[src/rtl/conv_bias_ctrl_pkg.sv]
// conv_bias_ctrl_pkg: shared constants and FSM encoding for the bias controller.
// Latency: n/a (declarations only).
// Backpressure: n/a.
// Contents: PICTURE_NUM, GROUP_SHIFT (channels per group = 1 << GROUP_SHIFT), state_t.
package conv_bias_ctrl_pkg;

  localparam int PICTURE_NUM = 1;
  localparam int GROUP_SHIFT = 3;

  typedef enum logic [2:0] {
    IDLE      = 3'd0,
    WAIT_FIFO = 3'd1,
    READ      = 3'd2,
    NEXT_GRP  = 3'd3,
    FLUSH     = 3'd4,
    DONE      = 3'd5
  } state_t;

endpackage

[src/rtl/bias_valid_delay.sv]
// bias_valid_delay: fixed-depth shift register that turns the FIFO read strobe into the
//   adder output-valid.
// Latency: dout = din delayed by exactly DEPTH cycles.
// Backpressure: none; it shifts every cycle regardless of downstream readiness.
// Ports: clk, rst (sync, active-high, clears all stages), din (read strobe), dout (valid).
module bias_valid_delay #(
  parameter int DEPTH = 3
) (
  input  logic clk,
  input  logic rst,
  input  logic din,
  output logic dout
);

  logic [DEPTH-1:0] stage;

  // Shift-and-insert form keeps DEPTH=1 legal without a special case.
  always_ff @(posedge clk) begin
    if (rst) begin
      stage <= '0;
    end else begin
      stage <= (stage << 1) | DEPTH'(din);
    end
  end

  assign dout = stage[DEPTH-1];

endmodule

[src/rtl/conv_bias_ctrl.sv]
// conv_bias_ctrl: walks rows x groups of one conv layer, reading one burst of bias words per
//   (row, group) from the bias FIFO and tracking the adder output-valid.
// Latency: M_Valid = rd_en_fifo delayed 1+ADD_LATENCY cycles; Done follows the last M_Valid.
// Backpressure: with CONV_BIAS_BACKPRESSURE_EN defined, M_Ready=0 stalls READ (no read, no
//   counter advance) while the valid pipeline keeps draining; without it M_Ready is ignored.
// Ports: clk, rst (sync, active-high); Start pulse latches Channel_Out_Num_REG,
//   Row_Num_Out_REG, S_Count_Fifo; fifo_ready, M_Ready in; rd_en_fifo, bias_addr (group index),
//   M_Valid, Next_Reg, Busy, Done out.
module conv_bias_ctrl
  import conv_bias_ctrl_pkg::*;
#(
  parameter int CHANNEL_OUT_NUM       = 8,
  parameter int WIDTH_FEATURE_SIZE    = 12,
  parameter int WIDTH_CHANNEL_NUM_REG = 10,
  parameter int ADD_LATENCY           = 2
) (
  input  logic                             clk,
  input  logic                             rst,
  input  logic                             Start,
  input  logic [WIDTH_CHANNEL_NUM_REG-1:0] Channel_Out_Num_REG,
  input  logic [WIDTH_FEATURE_SIZE-1:0]    Row_Num_Out_REG,
  input  logic [WIDTH_FEATURE_SIZE-1:0]    S_Count_Fifo,
  input  logic                             fifo_ready,
  input  logic                             M_Ready,
  output logic                             rd_en_fifo,
  output logic [WIDTH_CHANNEL_NUM_REG-1:0] bias_addr,
  output logic                             M_Valid,
  output logic                             Next_Reg,
  output logic                             Busy,
  output logic                             Done
);

  localparam int FW  = WIDTH_FEATURE_SIZE;
  localparam int CW  = WIDTH_CHANNEL_NUM_REG;
  localparam int FLW = $clog2(ADD_LATENCY + 2);

  state_t          state;
  state_t          state_nxt;
  logic [CW-1:0]   ch_reg;
  logic [CW-1:0]   grp_cnt;
  logic [CW-1:0]   grp_num;
  logic [FW-1:0]   row_reg;
  logic [FW-1:0]   cnt_reg;
  logic [FW-1:0]   row_cnt;
  logic [FW-1:0]   word_cnt;
  logic [FLW-1:0]  flush_cnt;
  logic            rd_ok;
  logic            last_word;
  logic            last_grp;
  logic            last_row;
  logic            empty_layer;

  // Fewer channels than one full group still needs one bias group.
  assign grp_num     = (ch_reg < CW'(CHANNEL_OUT_NUM)) ? CW'(1) : (ch_reg >> GROUP_SHIFT);
  assign last_word   = (word_cnt == cnt_reg - FW'(1));
  assign last_grp    = (grp_cnt == grp_num - CW'(1));
  assign last_row    = (row_cnt == row_reg - FW'(1));
  assign empty_layer = (row_reg == '0) || (cnt_reg == '0);

`ifdef CONV_BIAS_BACKPRESSURE_EN
  assign rd_ok = (state == READ) && M_Ready;
`else
  logic unused_m_ready;
  assign unused_m_ready = M_Ready;
  assign rd_ok = (state == READ);
`endif

  // State register
  always_ff @(posedge clk) begin
    if (rst) begin
      state <= IDLE;
    end else begin
      state <= state_nxt;
    end
  end

  // Next-state logic
  always_comb begin
    state_nxt = state;
    case (state)
      IDLE:      if (Start) state_nxt = WAIT_FIFO;
      WAIT_FIFO: begin
        if (empty_layer)     state_nxt = DONE;
        else if (fifo_ready) state_nxt = READ;
      end
      READ:      if (rd_ok && last_word) state_nxt = NEXT_GRP;
      NEXT_GRP:  state_nxt = (last_grp && last_row) ? FLUSH : WAIT_FIFO;
      FLUSH:     if (flush_cnt == FLW'(ADD_LATENCY)) state_nxt = DONE;
      DONE:      state_nxt = IDLE;
      default:   state_nxt = IDLE;
    endcase
  end

  // Output logic
  always_comb begin
    rd_en_fifo = rd_ok;
    Busy       = (state != IDLE);
    Done       = (state == DONE);
    Next_Reg   = (state == DONE);
  end

  // Layer configuration and counters. The group counter doubles as the registered bias
  // address; it only moves in NEXT_GRP, so the burst's last word (whose bias is fetched
  // one cycle after its read) still sees its own group.
  always_ff @(posedge clk) begin
    if (rst) begin
      ch_reg    <= '0;
      row_reg   <= '0;
      cnt_reg   <= '0;
      grp_cnt   <= '0;
      row_cnt   <= '0;
      word_cnt  <= '0;
      flush_cnt <= '0;
    end else begin
      case (state)
        IDLE: begin
          if (Start) begin
            ch_reg    <= Channel_Out_Num_REG;
            row_reg   <= Row_Num_Out_REG;
            cnt_reg   <= S_Count_Fifo;
            grp_cnt   <= '0;
            row_cnt   <= '0;
            word_cnt  <= '0;
            flush_cnt <= '0;
          end
        end
        READ: begin
          if (rd_ok) word_cnt <= last_word ? '0 : word_cnt + FW'(1);
        end
        NEXT_GRP: begin
          if (last_grp) begin
            grp_cnt <= '0;
            if (!last_row) row_cnt <= row_cnt + FW'(1);
          end else begin
            grp_cnt <= grp_cnt + CW'(1);
          end
        end
        FLUSH: flush_cnt <= flush_cnt + FLW'(1);
        default: ;
      endcase
    end
  end

  assign bias_addr = grp_cnt;

  bias_valid_delay #(
    .DEPTH (1 + ADD_LATENCY)
  ) u_valid_delay (
    .clk  (clk),
    .rst  (rst),
    .din  (rd_en_fifo),
    .dout (M_Valid)
  );

endmodule
[config.mk]
export PLATFORM = asap7
export DESIGN_NAME = conv_bias_ctrl
export DESIGN_NICKNAME = d
export VERILOG_FILES = /design/src/rtl/conv_bias_ctrl_pkg.sv /design/src/rtl/bias_valid_delay.sv /design/src/rtl/conv_bias_ctrl.sv
export SDC_FILE = /design/constraint.sdc
export NUM_CORES = 1
export LEC_CHECK = 0
export BUFFER_PORTS_ARGS = -buffer_cell BUFx2_ASAP7_75t_R
export CORE_MARGIN = 1
export CORE_UTILIZATION = 50
export CORNER = WC
export CTS_CLUSTER_SIZE = 20
export DETAILED_ROUTE_END_ITERATION = 6
export GPL_ROUTABILITY_DRIVEN = 1
export HOLD_SLACK_MARGIN = 8.0
export PLACE_DENSITY = 0.8
export SLEW_MARGIN = 30
export SYNTH_ARGS = -nofsm -noshare
export SYNTH_HDL_FRONTEND = slang
export SYNTH_HIERARCHICAL = 1
export SYNTH_MINIMUM_KEEP_SIZE = 0
export SYNTH_SLANG_ARGS = --single-unit
[constraint.sdc]
# times in ps, capacitances in fF
create_clock -name clk -period 800 [get_ports clk]
set_clock_uncertainty 5 [all_clocks]
set_input_delay 160 -clock clk [delete_from_list [all_inputs] [get_ports clk]]
set_output_delay 160 -clock clk [all_outputs]
set_load 0.5 [all_outputs]
==> impl_metrics.sql, run 1 <==
INSERT INTO impl_metrics (metric_group, metric, value, unit) VALUES
('finish', 'stdcell_area', '74.55', 'um2'),
('timing', 'slew_headroom', '0.3345', ''),
('finish', 'final-seq-area', '21.29', 'um2'),
('global_route', 'maximum_number_of_pins_on_one_net_before_global_route_repair', '35', ''),
('synth', 'netlist_instances', '577', ''),
('clock_tree', 'ctsHtreeMaxLevel', '3', ''),
('timing', 'min_period_over_period', '0.7921', ''),
('global_route', 'global_route.overflow_total', '0', ''),
('placed_design', 'detailedPlacementHpwl', '965.1', 'um'),
('synth', 'synthDistinctLibCells', '40', ''),
('finish', 'final_util', '0.5258', ''),
('timing', 'clock.fmax', '1.578', 'GHz'),
('placed_design', 'cell_area_after_placement', '72.36', 'um2'),
('finish', 'drive_above_1_share', '0.3698', ''),
('synth', 'synthTopCellsByArea', 'DFFHQNx1 30%, OA211x2 6.4%, BUFx2 5.7%', ''),
('timing', 'unrepaired_setup_endpoints_after_global_routing', 'no', ''),
('finish', 'area.growth.synth_to_final', '4.220', '%'),
('synth', 'yosys_register_bits', '73', ''),
('synth', 'synth_async_sr_flop_share', '0', ''),
('route', 'first_iteration_detailed_routing_drc_count', '112', ''),
('clock_tree', 'worst_setup_hold_path_clk_slew', '35', 'ps'),
('finish', 'num-fill-cells', '707', ''),
('finish', 'mostFrequentLayoutCell', 'DFFHQNx1', ''),
('route', 'routed-via-count', '5090', ''),
('global_route', 'first_pass_grt_wire_length', '2154', 'um'),
('synth', 'synth-seq-area-share', '0.2976', ''),
('setup_path', 'worstPathArrival', '718', 'ps'),
('finish', 'num-nets-final', '610', ''),
('synth', 'most_used_dff_post_synth', 'DFFHQNx1', ''),
('setup_path', 'critical_path.max_fanout', '14', ''),
('clock_tree', 'cts_num_sinks', '73', ''),
('route', 'wirelength_m2', '504', 'um'),
('floorplan', 'die_height', '13.96', 'um'),
('synth', 'syn-mean-instance-area', '0.1240', 'um2'),
('clock_tree', 'cts_tree', 'built', ''),
('hold_path', 'hp-class', 'flip-flop to flip-flop', ''),
('floorplan', 'floorplan.rows', '44', ''),
('route', 'route.antenna.remaining_nets', '0', ''),
('timing', 'worst_hold_slack', '63.50', 'ps'),
('clock_tree', 'root_buffer', 'BUFx4', ''),
('synth', 'synth.top_cell.area_share', '0.2976', ''),
('finish', 'multi_input_comb_area', '42.66', 'um2'),
('timing', 'hold_violations', '0', ''),
('finish', 'layout_common_cells', '73 x DFFHQNx1, 51 x BUFx2, 43 x INVx1, 42 x AND3x1, 42 x NAND2x1', ''),
('timing', 'period_minus_slack', '633.7', 'ps'),
('floorplan', 'design.core.area', '141.8', 'um2'),
('route', 'wirelength', '1314', 'um'),
('timing', 'fin_setup_tns', '0', 'ps'),
('floorplan', 'start_util', '0.5045', ''),
('floorplan', 'num_io_pins', '54', ''),
('route', 'drtPass1Iterations', '4', ''),
('route', 'vias_per_cell', '7.666', ''),
('global_route', 'grtUsageTotal', '0.08445', ''),
('route', 'drt_drc_violations_left', '0', ''),
('pwr', 'power.static_leakage', '916.0', 'nW'),
('placed_design', 'gp_congestion', '0.5814', ''),
('finish', 'antenna-diode-count', '0', ''),
('route', 'routedWlPerCell', '1.979', 'um'),
('synth', 'number_of_synthesis_warnings', '33', ''),
('placed_design', 'port_buffers', '49', ''),
('floorplan', 'floorplan.die_area', '194.9', 'um2'),
('setup_path', 'crit_path_start_kind', 'flip-flop', ''),
('clock_tree', 'clock_path_buffers', '2', ''),
('clock_tree', 'clk_latency', '94', 'ps'),
('pwr', 'cell_area_power_density', '5111', 'mW/mm2'),
('global_route', 'grt_pass1_vias', '4725', ''),
('pwr', 'ir_worst_vdd', '1.136', 'mV'),
('run_status', 'outcome', 'completed', ''),
('setup_path', 'cp-end-kind', 'flip-flop', ''),
('clock_tree', 'post_cts.repair.setup_buffers', '0', ''),
('route', 'routed-wl-m3', '654', 'um'),
('timing', 'final_max_slew_viol_count', '0', ''),
('clock_tree', 'postCtsResizedCells', '0', ''),
('floorplan', 'die_w', '13.96', 'um'),
('clock_tree', 'cts_made_buffers', '9', ''),
('flow_run', 'timing.max_cap.violations', '0', ''),
('clock_tree', 'postCtsHoldBufs', '0', ''),
('synth', 'synth_area', '71.53', 'um2'),
('synth', 'synth_fp_nets', '616', ''),
('synth', 'yosysTopAreaCell', 'DFFHQNx1', ''),
('setup_path', 'worstSetupPathType', 'flip-flop to flip-flop', ''),
('setup_path', 'required', '884', 'ps'),
('timing', 'setup_viol', '0', ''),
('route', 'dr_wl_m4', '122', 'um'),
('timing', 'worst_pin_slew', '213.0', 'ps');
## through the flow
stage,power (mW),instances,setup slack (ps)
floorplan,0.3132,577,232.6
global placement,0.3103,648,186.3
detailed placement,0.3137,648,177.5
CTS,0.3808,664,169.2
global route,0.3947,664,148.0
finish,0.3810,664,166.3
## cells by family (layout without fill, tap and decap cells)
group	Yosys count	count (layout)	share of synthesized area
AND/OR/NAND/NOR	227	227	0.3013
AO/OA/AOI/OAI	120	120	0.1979
buffers and inverters	114	113	0.1060
flip-flops	73	73	0.2976
XOR/XNOR	43	43	0.09723
## path summary, 6_finish.rpt
check | start | endpoint | slack (ps) | cells after the start
max | row_reg[1] | row_cnt[2] | 166 | 7
min | u_valid_delay/stage[1] | u_valid_delay/stage[2] | 64 | 1
max reg2reg | row_reg[1] | row_cnt[2] | 166 | 7
min reg2reg | u_valid_delay/stage[1] | u_valid_delay/stage[2] | 64 | 1
## metal layers
| metal | vias to the layer above | track usage | share of wire |
|---|---|---|---|
| M7 | - | 0 | 0 |
| M6 | 0 | 0 | 0 |
| M5 | 0 | 0.02047 | 0.024 |
| M4 | 34 | 0.03043 | 0.093 |
| M3 | 314 | 0.1736 | 0.50 |
| M2 | 2757 | 0.1845 | 0.38 |
| M1 | 1985 | - | - |
## area by class of cell
| type | count | share of cell area |
|---|---|---|
| timing repair buffer | 52 | 0.05163 |
| sequential | 73 | 0.2855 |
| clock buffer | 15 | 0.02777 |
| multi-input combinational | 390 | 0.5723 |
| clock inverter | 1 | 0.001565 |
| inverter | 45 | 0.02679 |
| tap | 88 | 0.03442 |
## critical path, stage by stage (launching register included)
cell and delay, ps:
DFFHQNx1 120, AND4x1 112, AND3x1 59, XNOR2x2 56
OR5x1 71, OA211x2 97, AND5x1 64, OR3x1 42
## report_power, final
part           total, mW  internal [mW]  switching [mW]
Sequential         0.132          0.109          0.0230
Clock             0.0694         0.0390          0.0304
Combinational      0.180         0.0947          0.0845
Total              0.381          0.242           0.138
## synth_stat cells (10+ instances only)
master,n
AND2x2,23
AND3x1,42
AND4x1,10
AO21x1,17
BUFx2,56
DFFHQNx1,73
INVx1,44
NAND2x1,42
NOR2x1,20
OA211x2,39
OA21x2,15
OAI21x1,15
OR2x2,10
OR3x1,34
OR4x1,18
XNOR2x2,24
XOR2x2,15
Power figures use the tool's default switching activity.
==> run 2: changes to the inputs <==
Settings changed: PLACE_DENSITY 0.8 to 0.83.
Clock period 800 ps to 543 ps, I/O delays scaled along.
==> run 2 against run 1 <==
Sequential share of layout area is 1.5 points lower; final cell count is 8.3% higher; fmax is 17% higher; worst hold slack worse by 11 ps; power is 52% higher; final area is 5.7% higher; sequential power is 42% higher; global-route usage is 0.20 points higher; utilization is 3.0 points higher; register-to-register slack worse by 170 ps; largest power group unchanged.
==> impl_metrics.sql, run 2 (same netlist as run 1, synthesis figures left out) <==
INSERT INTO impl_metrics (metric_group, metric, value, unit) VALUES
('setup_path', 'rr_endpoint', 'row_cnt[4]', ''),
('clock_tree', 'cts_tree', 'built', ''),
('route', 'drtPass1Iterations', '4', ''),
('floorplan', 'die_w', '13.96', 'um'),
('global_route', 'first_pass_grt_wire_length', '2223', 'um'),
('floorplan', 'num_io_pins', '54', ''),
('hold_path', 'hold_path_depth', '2', ''),
('placed_design', 'cell_area_after_placement', '76.20', 'um2'),
('setup_path', 'worstPathArrival', '613', 'ps'),
('timing', 'worst_hold_slack', '52.51', 'ps'),
('route', 'vias_per_cell', '7.221', ''),
('setup_path', 'timing.critical_path.cells', 'XNOR2x2, OA31x2, OA221x2, OA211x2, OA211x2, BUFx6f, OAI21x1, AO21x2', ''),
('pwr', 'power.static_leakage', '1008', 'nW'),
('timing', 'min_period_over_period', '0.9987', ''),
('setup_path', 'cp-end-kind', 'flip-flop', ''),
('finish', 'drive_above_1_share', '0.4342', ''),
('floorplan', 'die_height', '13.96', 'um'),
('route', 'drt_drc_violations_left', '0', ''),
('finish', 'area.growth.synth_to_final', '10.17', '%'),
('setup_path', 'critical_path.most_common_cell', 'OA211x2', ''),
('hold_path', 'hold_path_end', 'cnt_reg[5]', ''),
('global_route', 'global_route.overflow_total', '0', ''),
('route', 'wirelength', '1343', 'um'),
('pwr', 'cell_area_power_density', '7365', 'mW/mm2'),
('timing', 'setup_viol', '0', ''),
('setup_path', 'timing.reg2reg.setup_slack', '0.7', 'ps'),
('setup_path', 'crit_family', 'compound AO/OA/AOI/OAI gates', ''),
('finish', 'multi_input_comb_area', '42.73', 'um2'),
('setup_path', 'crit_path_start_kind', 'flip-flop', ''),
('clock_tree', 'cts_made_buffers', '9', ''),
('finish', 'final_util', '0.5558', ''),
('finish', 'final-seq-area', '21.30', 'um2'),
('placed_design', 'place_ws', '-5.566', 'ps'),
('timing', 'unrepaired_setup_endpoints_after_global_routing', 'yes', ''),
('finish', 'layout_common_cells', '98 x BUFx2, 72 x DFFHQNx1, 43 x INVx1, 42 x AND3x1, 42 x NAND2x1', ''),
('clock_tree', 'worst_setup_hold_path_clk_slew', '40', 'ps'),
('setup_path', 'timing.critical_path.buf_inv', '1', ''),
('pwr', 'ir_worst_vdd', '2.083', 'mV'),
('timing', 'slew_headroom', '0.5993', ''),
('setup_path', 'worstReg2RegStart', 'ch_reg[7]', ''),
('setup_path', 'critical-path-max-stage-delay', '119', 'ps'),
('clock_tree', 'clock_path_buffers', '2', ''),
('timing', 'post_route_worst_setup_slack', '0.7062', 'ps'),
('hold_path', 'hp-class', 'input pin to flip-flop', ''),
('finish', 'mostFrequentLayoutCell', 'BUFx2', ''),
('timing', 'hold_violations', '0', ''),
('placed_design', 'gp_congestion', '0.5698', ''),
('clock_tree', 'cts_num_sinks', '73', ''),
('global_route', 'grt_pass1_vias', '5008', ''),
('route', 'route.antenna.remaining_nets', '0', ''),
('floorplan', 'floorplan.die_area', '194.9', 'um2'),
('placed_design', 'detailedPlacementHpwl', '1025', 'um'),
('finish', 'num-fill-cells', '698', ''),
('global_route', 'grtUsageTotal', '0.08649', ''),
('timing', 'clock.fmax', '1.844', 'GHz'),
('finish', 'stdcell_area', '78.80', 'um2'),
('route', 'routed-via-count', '5192', ''),
('run_status', 'outcome', 'completed', ''),
('timing', 'final_max_slew_viol_count', '0', ''),
('floorplan', 'design.core.area', '141.8', 'um2'),
('floorplan', 'floorplan.rows', '44', ''),
('hold_path', 'hold_path_start', 'S_Count_Fifo[5]', ''),
('setup_path', 'required', '613', 'ps'),
('clock_tree', 'root_buffer', 'BUFx4', ''),
('finish', 'num-nets-final', '665', ''),
('timing', 'period_minus_slack', '542.3', 'ps'),
('timing', 'worst_pin_slew', '128.2', 'ps'),
('setup_path', 'critical_path.max_fanout', '7', ''),
('clock_tree', 'ctsHtreeMaxLevel', '3', ''),
('setup_path', 'worst_path_max_delay_cell', 'DFFHQNx1', ''),
('floorplan', 'start_util', '0.5045', ''),
('finish', 'antenna-diode-count', '0', ''),
('clock_tree', 'clk_latency', '95', 'ps'),
('route', 'first_iteration_detailed_routing_drc_count', '137', ''),
('flow_run', 'timing.max_cap.violations', '0', ''),
('global_route', 'maximum_number_of_pins_on_one_net_before_global_route_repair', '39', ''),
('setup_path', 'reg2reg_depth', '8', ''),
('placed_design', 'port_buffers', '49', ''),
('setup_path', 'worstSetupPathType', 'flip-flop to flip-flop', ''),
('route', 'routedWlPerCell', '1.868', 'um');
==> run 2: changes by cell type in the layout (fill, tap and decap cells not counted), moves of 2 or more <==
cell and delta:
AND4x2 +4, BUFx2 +47, BUFx3 +4, AND4x1 -4
INVx3 +2, BUFx6f +4
==> run 2: how the worst max path moves through the flow <==
stage / depth (start not counted) / end / from / slack (ps)
after floorplan: 10 / word_cnt[3] / cnt_reg[2] / -21
after global placement: 8 / row_cnt[7] / ch_reg[8] / 2
after detailed placement: 8 / row_cnt[5] / ch_reg[7] / -6
after CTS: 8 / row_cnt[9] / ch_reg[7] / -0.08
after global routing: 8 / row_cnt[6] / ch_reg[7] / -7
final: 8 / row_cnt[4] / ch_reg[7] / 0.7
==> run 2: power by group <==
part           switching (mW)  total, mW  internal (mW)
registers              0.0267      0.187          0.160
logic                   0.137      0.296          0.158
clock network          0.0478     0.0975         0.0496
==> run 2: what timing repair did <==
action                                  4_1_cts  5_1_grt
endpoints found under the setup margin       11       16
pin swaps                                     8        9
setup buffers                                 3        3
hold buffers                                  0        0
gates resized for setup                       3        4
==> run 2: layout make-up <==
cell class	count	area share
clock inverter	4	0.004625
clock buffer	12	0.02128
sequential	73	0.2703
tap	88	0.03256
inverter	45	0.02535
multi-input combinational	390	0.5423
timing repair buffer	107	0.1036
==> run 2: per-stage QoR <==
step                 TNS, ps  std cells  total power [mW]
finish                     0        719            0.5804
global route          -55.93        719            0.6008
CTS                 -0.07755        716            0.5782
detailed placement    -41.33        697            0.4831
global placement           0        697            0.4772
floorplan             -21.11        577            0.4626
==> run 2: metal layers <==
layer	global-route usage	wire length, um	vias up
M5	0.02623	40	0
M3	0.1814	670	292
M7	0	0	-
M4	0.02594	140	46
M6	0	0	0
M2	0.1846	491	2762
M1	-	-	2092
